This design was run with a modified .lib file in place of the original IHP SG13G2 PDK's. Gate delays, capacitances and power were changed (see the excerpt below), so these are not the results of the original IHP SG13G2. The PDK's .lef, .gds and wire RC files are unchanged.

$ cat src/rtl/counter4_pkg.sv
// counter4_pkg: shared constants, types and the next-count helper for counter4.
//   COUNTER4_DEFAULT_WIDTH : default counter width in bits
//   count_t                : default-width count value
//   next_count()           : enable-gated increment with wrap at a terminal value
package counter4_pkg;

    localparam int COUNTER4_DEFAULT_WIDTH = 4;

    typedef logic [COUNTER4_DEFAULT_WIDTH-1:0] count_t;

    // Works on 32-bit values so any legal WIDTH (1..32) can use it.
    // Any value at or above max_val loads 0, so a forced out-of-range
    // count recovers on the next enabled edge.
    function automatic logic [31:0] next_count(input logic [31:0] cur,
                                               input logic [31:0] max_val,
                                               input logic        en);
        if (!en) begin
            return cur;
        end
        if (cur >= max_val) begin
            return '0;
        end
        return cur + 32'd1;
    endfunction

endpackage

$ cat src/rtl/counter4_if.sv
// counter4_if: groups the counter's enable and outputs.
//   en        : count enable (driven by the master)
//   count_out : registered count value (driven by the counter)
//   tc_out    : terminal-count flag, present only when COUNTER4_TC_EN is defined
// Modports: master = user of the counter, slave = counter4 itself.
// Signal semantics: en is sampled on the rising clock; there is no
// valid/ready handshake, the count is always valid after reset.
interface counter4_if
    import counter4_pkg::*;
#(
    parameter int WIDTH = COUNTER4_DEFAULT_WIDTH
) ();

    logic             en;
    logic [WIDTH-1:0] count_out;
`ifdef COUNTER4_TC_EN
    logic             tc_out;

    modport master (output en, input  count_out, input  tc_out);
    modport slave  (input  en, output count_out, output tc_out);
`else
    modport master (output en, input  count_out);
    modport slave  (input  en, output count_out);
`endif

endinterface

$ cat src/rtl/counter4.sv
// counter4: free-running, enable-gated up-counter wrapping at MAX_VAL.
// Ports:
//   clk   : rising-edge clock
//   rst_n : asynchronous active-low reset, clears the count
//   bus   : counter4_if.slave (en in; count_out out; tc_out out when enabled)
// Parameters:
//   WIDTH   : counter width, 1..32
//   MAX_VAL : terminal value, 0 < MAX_VAL <= 2**WIDTH-1
// Optional feature macro: COUNTER4_TC_EN adds tc_out = (count == MAX_VAL) && en.
module counter4
    import counter4_pkg::*;
#(
    parameter int          WIDTH   = COUNTER4_DEFAULT_WIDTH,
    parameter logic [31:0] MAX_VAL = 32'((64'd1 << WIDTH) - 64'd1)
) (
    input  logic      clk,
    input  logic      rst_n,
    counter4_if.slave bus
);

    localparam logic [63:0]      LP_LIMIT = (64'd1 << WIDTH) - 64'd1;
    localparam logic [WIDTH-1:0] LP_MAX   = MAX_VAL[WIDTH-1:0];

    // Reject illegal configurations at elaboration.
    if (WIDTH < 1 || WIDTH > 32) begin : g_bad_width
        $error("counter4: WIDTH must be in 1..32");
    end
    if (MAX_VAL == 32'd0 || {32'd0, MAX_VAL} > LP_LIMIT) begin : g_bad_max
        $error("counter4: MAX_VAL must satisfy 0 < MAX_VAL <= 2**WIDTH-1");
    end

    logic [WIDTH-1:0] r_count;
    logic [WIDTH-1:0] w_next;

    assign w_next = WIDTH'(next_count(32'(r_count), MAX_VAL, bus.en));

    always_ff @(posedge clk or negedge rst_n) begin
        if (!rst_n) begin
            r_count <= '0;
        end else begin
            r_count <= w_next;
        end
    end

    assign bus.count_out = r_count;

`ifdef COUNTER4_TC_EN
    // High in the cycle before a wrap; the count is 0 during reset and
    // MAX_VAL is never 0, so this stays low while reset is held.
    assign bus.tc_out = (r_count == LP_MAX) && bus.en;
`endif

endmodule

$ cat src/flat_wrapper.sv
// flat-port wrapper written by rule: the top's interface ports become plain ports
module counter4_flat import counter4_pkg::*;
#(
    parameter int          WIDTH   = COUNTER4_DEFAULT_WIDTH,
    parameter logic [31:0] MAX_VAL = 32'((64'd1 << WIDTH) - 64'd1)
)
  (clk, rst_n, bus_en, bus_count_out);
  counter4_if #(.WIDTH(WIDTH)) bus_i ();
  input  logic clk;
  input  logic rst_n;
  input wire logic [$bits(bus_i.en)-1:0] bus_en;
  output wire logic [$bits(bus_i.count_out)-1:0] bus_count_out;
  assign bus_i.en = bus_en;
  assign bus_count_out = bus_i.count_out;
  counter4 #(.WIDTH(WIDTH), .MAX_VAL(MAX_VAL)) u_core (.clk(clk), .rst_n(rst_n), .bus(bus_i));
endmodule
$ cat config.mk
export PLATFORM = ihp-sg13g2
export DESIGN_NAME = counter4_flat
export DESIGN_NICKNAME = d
export VERILOG_FILES = /design/src/rtl/counter4_pkg.sv /design/src/rtl/counter4_if.sv /design/src/rtl/counter4.sv /design/src/flat_wrapper.sv
export SDC_FILE = /design/constraint.sdc
export NUM_CORES = 1
export LEC_CHECK = 0
export BUFFER_PORTS_ARGS = -buffer_cell sg13g2_buf_2
export CORE_AREA = 25 25 88 91
export DETAILED_ROUTE_END_ITERATION = 16
export DIE_AREA = 0 0 113 116
export GPL_ROUTABILITY_DRIVEN = 0
export GPL_TIMING_DRIVEN = 0
export LIB_FILES = /design/modified/sg13g2_stdcell_typ_1p20V_25C.lib
export PLACE_DENSITY = 0.3
export SETUP_SLACK_MARGIN = 0.5
export SKIP_LAST_GASP = 1
export SYNTH_ARGS = -nofsm -noshare
export SYNTH_HDL_FRONTEND = slang
export SYNTH_SLANG_ARGS = --single-unit
$ cat constraint.sdc
create_clock -name clk -period 1 [get_ports clk]
set_input_delay 0.2 -clock clk [delete_from_list [all_inputs] [get_ports clk]]
set_output_delay 0.2 -clock clk [all_outputs]
set_load 0.1 [all_outputs]
$ cat ihp-sg13g2_excerpts/config.mk
# Some lines of ihp-sg13g2/config.mk
# The design's config.mk overrides what is set with ?=.
export DONT_USE_CELLS += \
sg13g2_lgcp_1 \
sg13g2_sighold \
sg13g2_slgcp_1 \
sg13g2_dfrbp_2
export IO_PLACER_V ?= Metal2
export IO_PLACER_H ?= Metal3
export MIN_ROUTING_LAYER    ?= Metal2
export MAX_ROUTING_LAYER    ?= Metal5
$ cat ihp-sg13g2_excerpts/tech.lef
# Some lines of ihp-sg13g2/lef/sg13g2_tech.lef
LAYER Metal1
  TYPE ROUTING ;
  DIRECTION HORIZONTAL ;
  PITCH 0.42 ;
  WIDTH 0.16 ;
END Metal1
LAYER Metal2
  TYPE ROUTING ;
  DIRECTION VERTICAL ;
  PITCH 0.48 ;
  WIDTH 0.20 ;
END Metal2
LAYER Metal3
  TYPE ROUTING ;
  DIRECTION HORIZONTAL ;
  PITCH 0.42 ;
  WIDTH 0.20 ;
END Metal3
LAYER Metal4
  TYPE ROUTING ;
  DIRECTION VERTICAL ;
  PITCH 0.48 ;
  WIDTH 0.20 ;
END Metal4
LAYER Metal5
  TYPE ROUTING ;
  DIRECTION HORIZONTAL ;
  PITCH 0.42 ;
  WIDTH 0.20 ;
END Metal5
# Some lines of ihp-sg13g2/lef/sg13g2_stdcell.lef
SITE CoreSite
  CLASS CORE ;
  SIZE 0.48 BY 3.78 ;
END CoreSite
$ cat ihp-sg13g2_excerpts/setRC.tcl
# Some lines of ihp-sg13g2/setRC.tcl
# Resistance in kohm and capacitance in pF, per um of wire. Final timing uses extracted values instead.
set_layer_rc -layer Metal2 -resistance 2.53519E-03 -capacitance 1.69121E-04
set_layer_rc -layer Metal3 -resistance 1.54329E-03 -capacitance 1.82832E-04
set_layer_rc -layer Metal4 -resistance 6.31424E-04 -capacitance 1.66454E-04
set_layer_rc -layer Metal5 -resistance 6.84051E-04 -capacitance 8.57431E-05
set_wire_rc -signal -resistance 2.07259E-03 -capacitance 1.73072E-04
set_wire_rc -clock -resistance 2.48603E-03 -capacitance 1.44812E-04
$ cat ihp-sg13g2_excerpts/modified/cells.lib
/* modified .lib (not the original values) */
/* Excerpt of the modified library that the flow read. It holds, for a selection of cell families,
   the type with the most instances after synthesis of the first run. Some cells of the worst setup
   path after synthesis of the first run are included. Delay tables are given for some arcs of that
   path, cut to the rows and columns near its slews and loads. Of an arc's conditions, only those
   that set its delay on the path are kept. Further tables are examples, with their first few index
   points only. Everything else is left out. */
/* /design/modified/sg13g2_stdcell_typ_1p20V_25C.lib (modified) */
library (sg13g2_stdcell_typ_1p20V_25C) {
  delay_model : table_lookup;
  capacitive_load_unit (1,pf);
  leakage_power_unit : "1pW";
  time_unit : "1ns";
  voltage_unit : "1V";
  nom_voltage : 1.2;
  power_lut_template (POWER_7x7ds1) {
    variable_1 : input_transition_time;
    variable_2 : total_output_net_capacitance;
  }
  lu_table_template (TIMING_DELAY_7x7ds1) {
    variable_1 : input_net_transition;
    variable_2 : total_output_net_capacitance;
  }
  power_lut_template (passive_POWER_7x1ds1) {
    variable_1 : input_transition_time;
  }
  cell (sg13g2_dfrbpq_1) {
    area : 48.9888;
    cell_leakage_power : 331.835;
    pin (Q) {
      direction : "output";
      function : "IQ";
      timing () {
        related_pin : "CLK";
        timing_sense : non_unate;
        timing_type : rising_edge;
        cell_rise (TIMING_DELAY_7x7ds1) {
          index_1 ("0.0186, 0.0966");
          index_2 ("0.0648, 0.108, 0.18, 0.3");
          values ( \
            "0.289598, 0.392404, 0.563696, 0.849052", \
            "0.322196, 0.42507, 0.596471, 0.882386" \
          );
        }
      }
    }
    pin (CLK) {
      direction : "input";
      capacitance : 0.0025758;
      internal_power () {
        rise_power (passive_POWER_7x1ds1) {
          index_1 ("0.0186, 0.0966, 0.174");
          values ( \
            "0.0150236, 0.0144983, 0.0145342" \
          );
        }
      }
    }
    pin (D) {
      direction : "input";
      capacitance : 0.00132025;
    }
    pin (RESET_B) {
      direction : "input";
      capacitance : 0.00473059;
    }
    ff (IQ,IQN) {
      clear : "RESET_B'";
      clocked_on : "CLK";
      next_state : "D";
    }
  }
  cell (sg13g2_nand4_1) {
    area : 10.8864;
    cell_leakage_power : 63.1845;
    pin (Y) {
      direction : "output";
      function : "!(A*B*C*D)";
      timing () {
        related_pin : "B";
        timing_sense : negative_unate;
        timing_type : combinational;
        cell_fall (TIMING_DELAY_7x7ds1) {
          index_1 ("0.3294, 0.6408");
          index_2 ("0.001, 0.0234");
          values ( \
            "0.105204, 0.271453", \
            "0.132942, 0.339283" \
          );
        }
      }
      internal_power () {
        related_pin : "D";
        rise_power (POWER_7x7ds1) {
          index_1 ("0.0186, 0.0966");
          index_2 ("0.001, 0.0234");
          values ( \
            "0.00263713, 0.00259477", \
            "0.00240867, 0.00250077" \
          );
        }
      }
    }
    pin (A) {
      direction : "input";
      capacitance : 0.00221069;
    }
    pin (B) {
      direction : "input";
      capacitance : 0.00231796;
    }
    pin (C) {
      direction : "input";
      capacitance : 0.00233238;
    }
    pin (D) {
      direction : "input";
      capacitance : 0.00230949;
    }
  }
  cell (sg13g2_xnor2_1) {
    area : 14.5152;
    cell_leakage_power : 183.081;
    pin (Y) {
      direction : "output";
      function : "!(A^B)";
      timing () {
        related_pin : "B";
        timing_sense : positive_unate;
        timing_type : combinational;
        when : "A";
        cell_fall (TIMING_DELAY_7x7ds1) {
          index_1 ("0.0186, 0.0966, 0.174");
          index_2 ("0.001, 0.0234");
          values ( \
            "0.0553937, 0.125656", \
            "0.0800477, 0.152168", \
            "0.096056, 0.169067" \
          );
        }
      }
      internal_power () {
        related_pin : "B";
        rise_power (POWER_7x7ds1) {
          index_1 ("0.0186, 0.0966, 0.174");
          index_2 ("0.001, 0.0234, 0.039");
          values ( \
            "0.0106592, 0.0106149, 0.0103731", \
            "0.0102074, 0.0104187, 0.0103673", \
            "0.0102149, 0.0104373, 0.0103637" \
          );
        }
      }
    }
    pin (A) {
      direction : "input";
      capacitance : 0.0047223;
    }
    pin (B) {
      direction : "input";
      capacitance : 0.00427418;
    }
  }
}
The following results are with the modified .lib, not the original.
== Cells and area after synthesis of the first run, for the excerpt's cell types ==
{| class="wikitable"
|+ Instances and area
! cell !! number !! area of all instances (µm²)
|-
| dfrbpq_1 || 4 || 196.0
|-
| xnor2_1 || 3 || 43.5
|-
| nand4_1 || 1 || 10.9
|-
| other types (3) || 3 || 30.8
|-
| total || 11 || 281.2
|}

== Worst setup path after synthesis of the first run, arc by arc ==
No wires, ideal clock.

* Path kind: register to register
* Clock arrival at the launching flip-flop: 0.0000 ns

{| class="wikitable"
|+ Arc by arc
! cell !! pins !! edge in and out !! slew at the input (ns) !! fanout !! output load (pF) !! arc delay (ns)
|-
| dfrbpq_1 || CLK to Q || rise to rise || 0.0000 || 5 || 0.1118 || 0.3936
|-
| nand4_1 || B to Y || rise to fall || 0.3934 || 1 || 0.0043 || 0.1363
|-
| xnor2_1 || B to Y || fall to fall || 0.1022 || 1 || 0.0013 || 0.0823
|}

* Arrival time: 0.6121 ns
* Data required time: 0.8890 ns
* Slack: 0.2769 ns

The following results are with the modified .lib, not the original.
==> results of run 1 <==
## per-layer routing
layer	GRT usage, %	part of all wire [%]
Metal5	0	0
Metal4	0	0
Metal3	2.32	67
Metal2	1.44	33
## through the flow
stage               setup slack (ps)  power, mW
floorplan                        430      0.852
global route                     382       1.57
detailed placement               434      0.957
finish                           415       1.51
CTS                              404       1.51
global placement                 435      0.950
## cells in the mapped netlist (all sizes together)
cell type  number  area [um2]
nand4           1        10.9
xor2            1        14.5
xnor2           3        43.5
nand2           1        7.26
nand3           1        9.07
dfrbpq          4         196
## worst paths after layout
path                                                           from                             endpoint  slack, ps  cells past startpoint
worst max register to register  u_core.bus.count_out[0]$_DFFE_PN0P_  u_core.bus.count_out[3]$_DFFE_PN0P_        460                      3
worst min-delay path                                         bus_en  u_core.bus.count_out[0]$_DFFE_PN0P_        220                      2
worst max-delay path            u_core.bus.count_out[1]$_DFFE_PN0P_                     bus_count_out[1]        420                      1
worst min register to register  u_core.bus.count_out[3]$_DFFE_PN0P_  u_core.bus.count_out[3]$_DFFE_PN0P_        320                      2
min in group asynchronous                                     rst_n  u_core.bus.count_out[3]$_DFFE_PN0P_        250                      1
max in group asynchronous                                     rst_n  u_core.bus.count_out[1]$_DFFE_PN0P_        730                      1
## timing repair
action,in CTS,in global routing
setup buffers,4,0
hold buffers,0,0
gates cloned,0,0
resized for setup,12,0
endpoints found under the setup margin,4,7
## area by class of cell
type	count	area share, %
clock buffers	3	5.00
multi-input cells	7	15.7
flip-flops and latches	4	37.3
repair buffers	10	42.0
## power by group
| part | switching (mW) | internal (mW) | total [mW] |
|---|---|---|---|
| clock network | 0.0379 | 0.0806 | 0.119 |
| registers | 0.0673 | 0.474 | 0.541 |
| logic | 0.357 | 0.494 | 0.850 |
## cell families (layout without fill, tap and decap cells)
| family | count (synthesis) | after routing | share of synthesized area (%) |
|---|---|---|---|
| XOR/XNOR | 4 | 4 | 20.6 |
| flip-flops | 4 | 4 | 69.7 |
| buffers and inverters | 0 | 13 | 0 |
| AND/OR/NAND/NOR | 3 | 3 | 9.68 |
==> run summary, run 1 <==
* 0 — Fin. Hold Viols
* 244 um — Metal2 Wirelength
* 0 — remaining number of nets flagged by the antenna check after routing
* 24 — count of non-filler cells in the finished layout
* 0.818 ps — Clock Skews
* 180 ps — max incr delay on CP
* sg13g2_buf_2 — most common cell after layout, fill and taps aside
* 1 — warnings from Yosys
* built — TritonCTS clock tree
* 0 um — Metal4 WL
* 6 — IO buf count
* 493 um — detailed-routed wire length on Metal3
* true — RSZ-0062 raised after global routing
* 0 — 1st-iter DRT viols
* 93.5% — area growth from synthesis to layout
* 343 um2 — Post-DP Area
* 0 — GRT overflow
* 1 — TritonRoute pass-1 iters
* 585 ps — shortest clock period the worst path allows after layout
* 30.8 um — mean routed wirelength per cell
* 30 ps — Clock Pin Slew Worst Setup and Hold Paths
* 1.37 mV — peak supply drop
* 5 — largest net degree at the start of global routing
* 0 — Setup Viol. Count Final
* 4 — #FFs+latches synth
* 97.3% — worst rel slew slack
* flop — kind of start point of the critical path
* in2reg — Tightest Hold Check Type
* flip-flops — CP top delay family
* 0 — maximum capacitance violations
* 0 — count of antenna diodes in the layout
* 17 — Inst Count DP
* 155 — via count of the first global-routing pass
* 7.01% — effective utilization at floorplan
* 203 um2 — FF+latch area
* sg13g2_dfrbpq_2 — slowest stage cell on the critical path
* 0 ps — total negative setup slack
* sg13g2_buf_2 — CTS Root Buffer Type
* 738 um — Final Routed Wirelength
* 85.3 um2 — area of combinational cells with multiple inputs
* buf_16 — crit-path cells
* 7 — io pins
* 544 um2 — final design area excluding fillers
* 116 um — Die Y-Extent
* 11 — Post-Syn Instances
* completed — outcome
* 25.6 um2 — synthesized area per cell
* 215 ps — worst-case hold slack
* primary output — Critical Path End Type
* 0.971% — Tot GR Track Use
* 58.5% — period utilization
* 800 ps — endpoint required time on the critical path
* 0 — DR DRC count
* 120 ps — latest clock arrival within the worst-skew pair
* 14 — net count of the mapped netlist
* 0 — number of max-fanout violations in the final report
* 0 — number of antenna violations at the first check in global routing
* 150 nW — reported leakage power
* 54.2% — fraction of layout instances using a drive strength above 1
* 17 — # rows
* 2 — number of buffers on the longest clock path
* 4 — flip-flop count of the largest register after layout
* 1130 um — wire length of the first global-routing pass
* 2 — peak fanout along the critical path
* 4 — number of sinks handled by clock tree synthesis
* 3 — number of clock buffers inserted by TritonCTS
* 2770 nW/um2 — power per cell area
* 1710 MHz — peak clock frequency supported by timing
* 281 um2 — Syn Std Cell Area
* 380 ps — critical path data arrival time
* 0 — Tap Count
* 292 — fill count
* 131 — vias after detailed routing
* 113 um — die span in x
* 0 — final count of pins violating max slew
* 69.7% — sequential element share of the synthesized area
* 13.6% — post-route core utilization
* 4010 um2 — area of the placeable core
* 29 — Final nets
* reg2out — CP Class
* sg13g2_buf_2, sg13g2_buf_16, sg13g2_buf_1, sg13g2_dfrbpq_2, sg13g2_xnor2_1 — most frequent cells in the layout
* 67.6 ps — Tightest Pin Transition
* 13100 um2 — Die Footprint
* 6 — synth unique cells
* 1 — CTS H-Tree Depth
* 5.46 — post-detailed-route via-to-cell ratio
* 1 — sum of buffers and inverters on the critical path
No activity file was read; power rests on OpenSTA's default activity.
==> inputs of run 2 (changes only) <==
clock period = 0.8 ns   (was 1 ns; I/O delays follow)
The following results are with the modified .lib, not the original.
==> run 2 against run 1 <==
Against the previous run:
- cell count unchanged
- sequential power up 25%
- non-clock buffer count unchanged
- clock skew barely moved
- global-route usage about the same
- critical path type unchanged
- largest power group unchanged
==> run summary, run 2 (same netlist as run 1, synthesis figures left out) <==
* 30.8 um — mean routed wirelength per cell
* 180 ps — max incr delay on CP
* bus_en — Min-Delay Startpoint
* 1 — TritonRoute pass-1 iters
* reg2out — CP Class
* 6 — IO buf count
* 5.38 — post-detailed-route via-to-cell ratio
* 292 — fill count
* 85.3 um2 — area of combinational cells with multiple inputs
* 0 — count of antenna diodes in the layout
* sg13g2_buf_2, sg13g2_buf_16, sg13g2_dfrbpq_2 — most frequent cells in the layout
* 738 um — Final Routed Wirelength
* 7.8% — clock share of power
* 0% — fraction of Metal4 tracks used by global routing
* 113 um — die span in x
* 2 — peak fanout along the critical path
* 0 — GRT overflow
* 4 — number of sinks handled by clock tree synthesis
* 548 um2 — final design area excluding fillers
* 0 — Fin. Hold Viols
* completed — outcome
* sg13g2_dfrbpq_2 — slowest stage cell on the critical path
* 129 — vias after detailed routing
* u_core.bus.count_out[0]$_DFFE_PN0P_ — launch instance of the worst register-to-register path
* 0.963% — Tot GR Track Use
* 30.3% — net switching fraction of the power
* 2.27% — Metal3 track demand over resource in global routing
* 97.3% — worst rel slew slack
* 203 um2 — FF+latch area
* 5 — largest net degree at the start of global routing
* 1.48% — GR Layer Usage Metal2
* 4 — flip-flop count of the largest register after layout
* 3470 nW/um2 — power per cell area
* 0 — Setup Viol. Count Final
* 2 — hold-critical path depth
* 2 — number of buffers on the longest clock path
* 7.01% — effective utilization at floorplan
* 3 — number of clock buffers inserted by TritonCTS
* 62.5% — fraction of layout instances using a drive strength above 1
* 0.576 mW — Switch Pwr
* 1100 um — wire length of the first global-routing pass
* 0 — remaining number of nets flagged by the antenna check after routing
* u_core.bus.count_out[0]$_DFFE_PN0P_ — end point of the worst hold path
* 1 — CTS H-Tree Depth
* 4010 um2 — area of the placeable core
* 1 — sum of buffers and inverters on the critical path
* 0 um — Metal4 WL
* 0 — number of max-fanout violations in the final report
* 17 — # rows
* 68.3% — period utilization
* buf_16 — crit-path cells
* 256 um — Metal2 Wirelength
* 275 ps — minimum setup slack after placement
* 68.3 ps — Tightest Pin Transition
* 0 — final count of pins violating max slew
* 116 um — Die Y-Extent
* sg13g2_buf_2 — CTS Root Buffer Type
* 253 ps — slack of the critical path
* 343 um2 — Post-DP Area
* 481 um — detailed-routed wire length on Metal3
* 0 — 1st-iter DRT viols
* 547 ps — shortest clock period the worst path allows after layout
* true — RSZ-0062 raised after global routing
* 13.7% — post-route core utilization
* 0 ps — total negative setup slack
* 13100 um2 — Die Footprint
* 7 — io pins
* 0.836 ps — Clock Skews
* Metal3 — Most Used Layer, Global Route
* 149 nW — reported leakage power
* 29 — Final nets
* primary output — Critical Path End Type
* 0 — DR DRC count
* 390 ps — critical path data arrival time
* 640 ps — endpoint required time on the critical path
* 56.6% — power share of the combinational group
* 120 ps — latest clock arrival within the worst-skew pair
* 146 — via count of the first global-routing pass
* 1830 MHz — peak clock frequency supported by timing
* 30 ps — Clock Pin Slew Worst Setup and Hold Paths
* sg13g2_buf_2 — most common cell after layout, fill and taps aside
* 0 — Tap Count
* 3 — number of cell instances on the worst register-to-register path
* 94.8% — area growth from synthesis to layout
* flip-flops — CP top delay family
* 35.6% — proportion of power drawn by flip-flops and latches
* 280 ps — worst-case register-to-register setup slack
* 0 — number of antenna violations at the first check in global routing
* flop — kind of start point of the critical path
* u_core.bus.count_out[3]$_DFFE_PN0P_ — Reg-to-Reg End
* in2reg — Tightest Hold Check Type
* built — TritonCTS clock tree
* 0 — maximum capacitance violations
* 1.32 mW — internal power consumption
* 4.73 mV — peak supply drop
## run 2: power groups by stage
stage | combinational [mW] | clock, mW | sequential, mW
2_1_floorplan | 0.0757 | 0 | 0.987
3_3_place_gp | 0.542 | 0 | 0.644
3_5_place_dp | 0.547 | 0 | 0.649
4_1_cts | 1.06 | 0.152 | 0.677
5_1_grt | 1.11 | 0.169 | 0.691
6_report | 1.07 | 0.148 | 0.677
## run 2: repair_timing
item | CTS | global route
hold buffers | 0 | 0
setup buffers | 4 | 0
resized for setup | 12 | 2
endpoints found under the setup margin | 8 | 8
## run 2: final cells by class
type	count	share of cell area, %
timing repair buffer	10	42.4
sequential	4	37.1
multi-input combinational	7	15.6
clock buffer	3	4.97
## run 2: stage by stage
stage / std cells / hold WS, ps / total power, mW
2_1_floorplan: 11 / 222 / 1.06
3_3_place_gp: 17 / 222 / 1.19
3_5_place_dp: 17 / 225 / 1.20
4_1_cts: 24 / 172 / 1.89
5_1_grt: 24 / 175 / 1.97
6_report: 24 / 178 / 1.90
## run 2: how the worst max path moves through the flow
stage                                   startpoint  slack, ps                                   to  cells past startpoint
6_report       u_core.bus.count_out[0]$_DFFE_PN0P_        250                     bus_count_out[0]                      1
3_3_place_gp   u_core.bus.count_out[0]$_DFFE_PN0P_        280                     bus_count_out[0]                      1
2_1_floorplan  u_core.bus.count_out[1]$_DFFE_PN0P_        230  u_core.bus.count_out[3]$_DFFE_PN0P_                      2
3_5_place_dp   u_core.bus.count_out[0]$_DFFE_PN0P_        270                     bus_count_out[0]                      1
5_1_grt        u_core.bus.count_out[0]$_DFFE_PN0P_        220                     bus_count_out[0]                      1
4_1_cts        u_core.bus.count_out[0]$_DFFE_PN0P_        240                     bus_count_out[0]                      1
## run 2: layer usage
| metal | part of all wire (%) | up-vias |
|---|---|---|
| Metal3 | 65 | 0 |
| Metal1 | - | 66 |
| Metal4 | 0 | 0 |
| Metal2 | 35 | 63 |
| Metal5 | 0 | - |
==> inputs of run 3 (changes only) <==
ABC_AREA = 1   (was unset)
The following results are with the modified .lib, not the original.
==> run 3 against run 2 <==
Against the previous run:
- sequential power fell by 10%
- clock power barely moved
- cell area rose by 19%
- synthesized area rose by 17%
- sequential cell count did not move
- first-iteration DRC count rose by 11
- total power fell by 6.2%
- critical path depth did not move
- count of clock-buffer cells in the layout did not move
- critical endpoint is now bus_count_out[2]
==> run summary, run 3 <==
* 0 ps — total negative setup slack
* 4.32 mV — peak supply drop
* 3 — number of clock buffers inserted by TritonCTS
* 180 ps — max incr delay on CP
* reg2out — CP Class
* 4 — number of sinks handled by clock tree synthesis
* 0 — maximum capacitance violations
* 81.8% — fraction of layout instances using a drive strength above 1
* 168 — vias after detailed routing
* 1150 um — wire length of the first global-routing pass
* sg13g2_dfrbpq_1 — cell with the most instances after synthesis
* 2 — number of buffers on the longest clock path
* 2730 nW/um2 — power per cell area
* 2 — TritonRoute pass-1 iters
* 19.3 um2 — synthesized area per cell
* in2reg — Tightest Hold Check Type
* 11 — 1st-iter DRT viols
* 146 nW — reported leakage power
* sg13g2_dfrbpq_1 — leading area contributor after synthesis
* 4 — flip-flop count of the largest register after layout
* 26.1 um — mean routed wirelength per cell
* simple AND/OR/NAND/NOR gates — main combinational cell family by area after synthesis
* 390 ps — critical path data arrival time
* flip-flops — CP top delay family
* 19.3% — fraction of the mapped netlist area in simple logic gates
* 0 — number of max-fanout violations in the final report
* sg13g2_buf_2 — most common cell after layout, fill and taps aside
* primary output — Critical Path End Type
* 1.78 mW — Total Power Consumption
* 0 — remaining number of nets flagged by the antenna check after routing
* 62.4 ps — Tightest Pin Transition
* 511 um — detailed-routed wire length on Metal3
* sg13g2_buf_2, sg13g2_buf_16, sg13g2_buf_1, sg13g2_dfrbpq_2 — most frequent cells in the layout
* 6 — IO buf count
* 116 um — Die Y-Extent
* 344 um — Metal2 Wirelength
* 170 — via count of the first global-routing pass
* 0.955% — Tot GR Track Use
* 17 — Post-Syn Instances
* built — TritonCTS clock tree
* sg13g2_buf_2 — CTS Root Buffer Type
* 185 ps — worst-case hold slack
* 4.42% — parity-gate share of the synthesized area counting xor and xnor cells
* 59.7% — fraction of post-synthesis cell area in the top cell type by area
* sg13g2_dfrbpq_2 — slowest stage cell on the critical path
* buf_16 — crit-path cells
* 328 um2 — Syn Std Cell Area
* 0 — Hold-fix buffers, CTS
* 120 ps — latest clock arrival within the worst-skew pair
* 0 — final count of pins violating max slew
* 30 ps — Clock Pin Slew Worst Setup and Hold Paths
* 1 — warnings from Yosys
* 10 — synth unique cells
* 0 — GRT overflow
* 1 — CTS H-Tree Depth
* 273 ps — minimum setup slack after placement
* 252 ps — slack of the critical path
* 4 — #FFs+latches synth
* 2.07 ps — Clock Skews
* 97.5% — worst rel slew slack
* completed — outcome
* 4010 um2 — area of the placeable core
* 1 — sum of buffers and inverters on the critical path
* 38 — Final nets
* 2 — peak fanout along the critical path
* 13100 um2 — Die Footprint
* sg13g2_dfrbpq_1 — Primary FF master, synth
* 542 um — half-perimeter wire length of the detailed placement result
* true — RSZ-0062 raised after global routing
* 98.9% — area growth from synthesis to layout
* 1820 MHz — peak clock frequency supported by timing
* 9.94% — post-synthesis compound-gate area fraction
* 59.7% — sequential element share of the synthesized area
* 7 — io pins
* 0 — number of antenna violations at the first check in global routing
* 68.5% — period utilization
* 0% — multiplexer area fraction after synthesis
* 8.19% — effective utilization at floorplan
* 0 — DR DRC count
* 113 um — die span in x
* 20 — net count of the mapped netlist
* 5.09 — post-detailed-route via-to-cell ratio
* 16.3% — post-route core utilization
* sg13g2_dfrbpq_1, sg13g2_a21oi_1, sg13g2_inv_1, sg13g2_nand2_2, sg13g2_nor2_1 — most frequent cells after synthesis
* 640 ps — endpoint required time on the critical path
* 3 um — Metal4 WL
* sg13g2_dfrbpq_1, sg13g2_nand2_2, sg13g2_a21oi_1 — largest cells by area after synthesis
* 17 — # rows
* 0 — count of antenna diodes in the layout
* 860 um — Final Routed Wirelength
* 548 ps — shortest clock period the worst path allows after layout
* 0 — Tap Count
* 0 — Fin. Hold Viols
* 0 — Setup Viol. Count Final
* flop — kind of start point of the critical path
* 5 — largest net degree at the start of global routing
-- run 3: changes by cell type after synthesis, sizes merged --
cell	before	now
nor3	0	1
inv	0	3
nand3	1	0
xnor2	3	1
nand2	1	2
xor2	1	0
a21oi	0	3
nand4	1	0
nor2	0	3
-- run 3: per-stage QoR --
step / instances / instance area (um2)
final: 33 / 653
after global routing: 33 / 653
after CTS: 30 / 591
after detailed placement: 23 / 390
after global placement: 23 / 390
after floorplan: 17 / 336
-- run 3: where the power goes --
part | internal [mW] | total [mW] | switching, mW
Clock | 0.101 | 0.151 | 0.0497
Combinational | 0.602 | 1.03 | 0.424
Sequential | 0.539 | 0.607 | 0.0674
Total | 1.24 | 1.78 | 0.541
-- run 3: final timing paths --
| kind | startpoint | to | slack (ps) | cells after the start |
|---|---|---|---|---|
| setup / recovery | u_core.bus.count_out[2]$_DFFE_PN0P_ | bus_count_out[2] | 250 | 1 |
| min in group asynchronous | rst_n | u_core.bus.count_out[2]$_DFFE_PN0P_ | 210 | 1 |
| setup reg to reg | u_core.bus.count_out[1]$_DFFE_PN0P_ | u_core.bus.count_out[1]$_DFFE_PN0P_ | 260 | 4 |
| hold / removal | bus_en | u_core.bus.count_out[0]$_DFFE_PN0P_ | 180 | 3 |
| max in group asynchronous | rst_n | u_core.bus.count_out[0]$_DFFE_PN0P_ | 570 | 1 |
| hold reg to reg | u_core.bus.count_out[2]$_DFFE_PN0P_ | u_core.bus.count_out[2]$_DFFE_PN0P_ | 310 | 3 |
-- run 3: metal layers --
| metal | up-vias | track usage (%) | share of wire, % |
|---|---|---|---|
| Metal1 | 89 | - | - |
| Metal2 | 77 | 1.58 | 40 |
| Metal3 | 2 | 2.16 | 59 |
| Metal4 | 0 | 0 | 0.35 |
| Metal5 | - | 0 | 0 |
-- run 3: logic make-up after synthesis --
kind of cell           after synthesis
AO/OA/AOI/OAI                        3
XOR/XNOR                             1
buffers and inverters                3
flip-flops                           4
AND/OR/NAND/NOR                      6
-- run 3: worst reg2reg max path, stage delays in order, from the launching register on --
cell and delay, ps:
sg13g2_dfrbpq_2 180, sg13g2_buf_2 80, sg13g2_buf_8 60, sg13g2_buf_1 60
sg13g2_xnor2_1 60
-- run 3: final cells by class --
cell class	instances	area, um2
Timing Repair Buffer	13	270
Multi-Input combinational cell	10	129
Fill cell	294	3360
Sequential cell	4	203
Inverter	3	23.6
Clock buffer	3	27.2
-- run 3: timing repair --
action,4_1_cts,5_1_grt
setup buffers,4,3
endpoints found under the setup margin,8,8
pin swaps,5,2
gates resized for setup,15,6
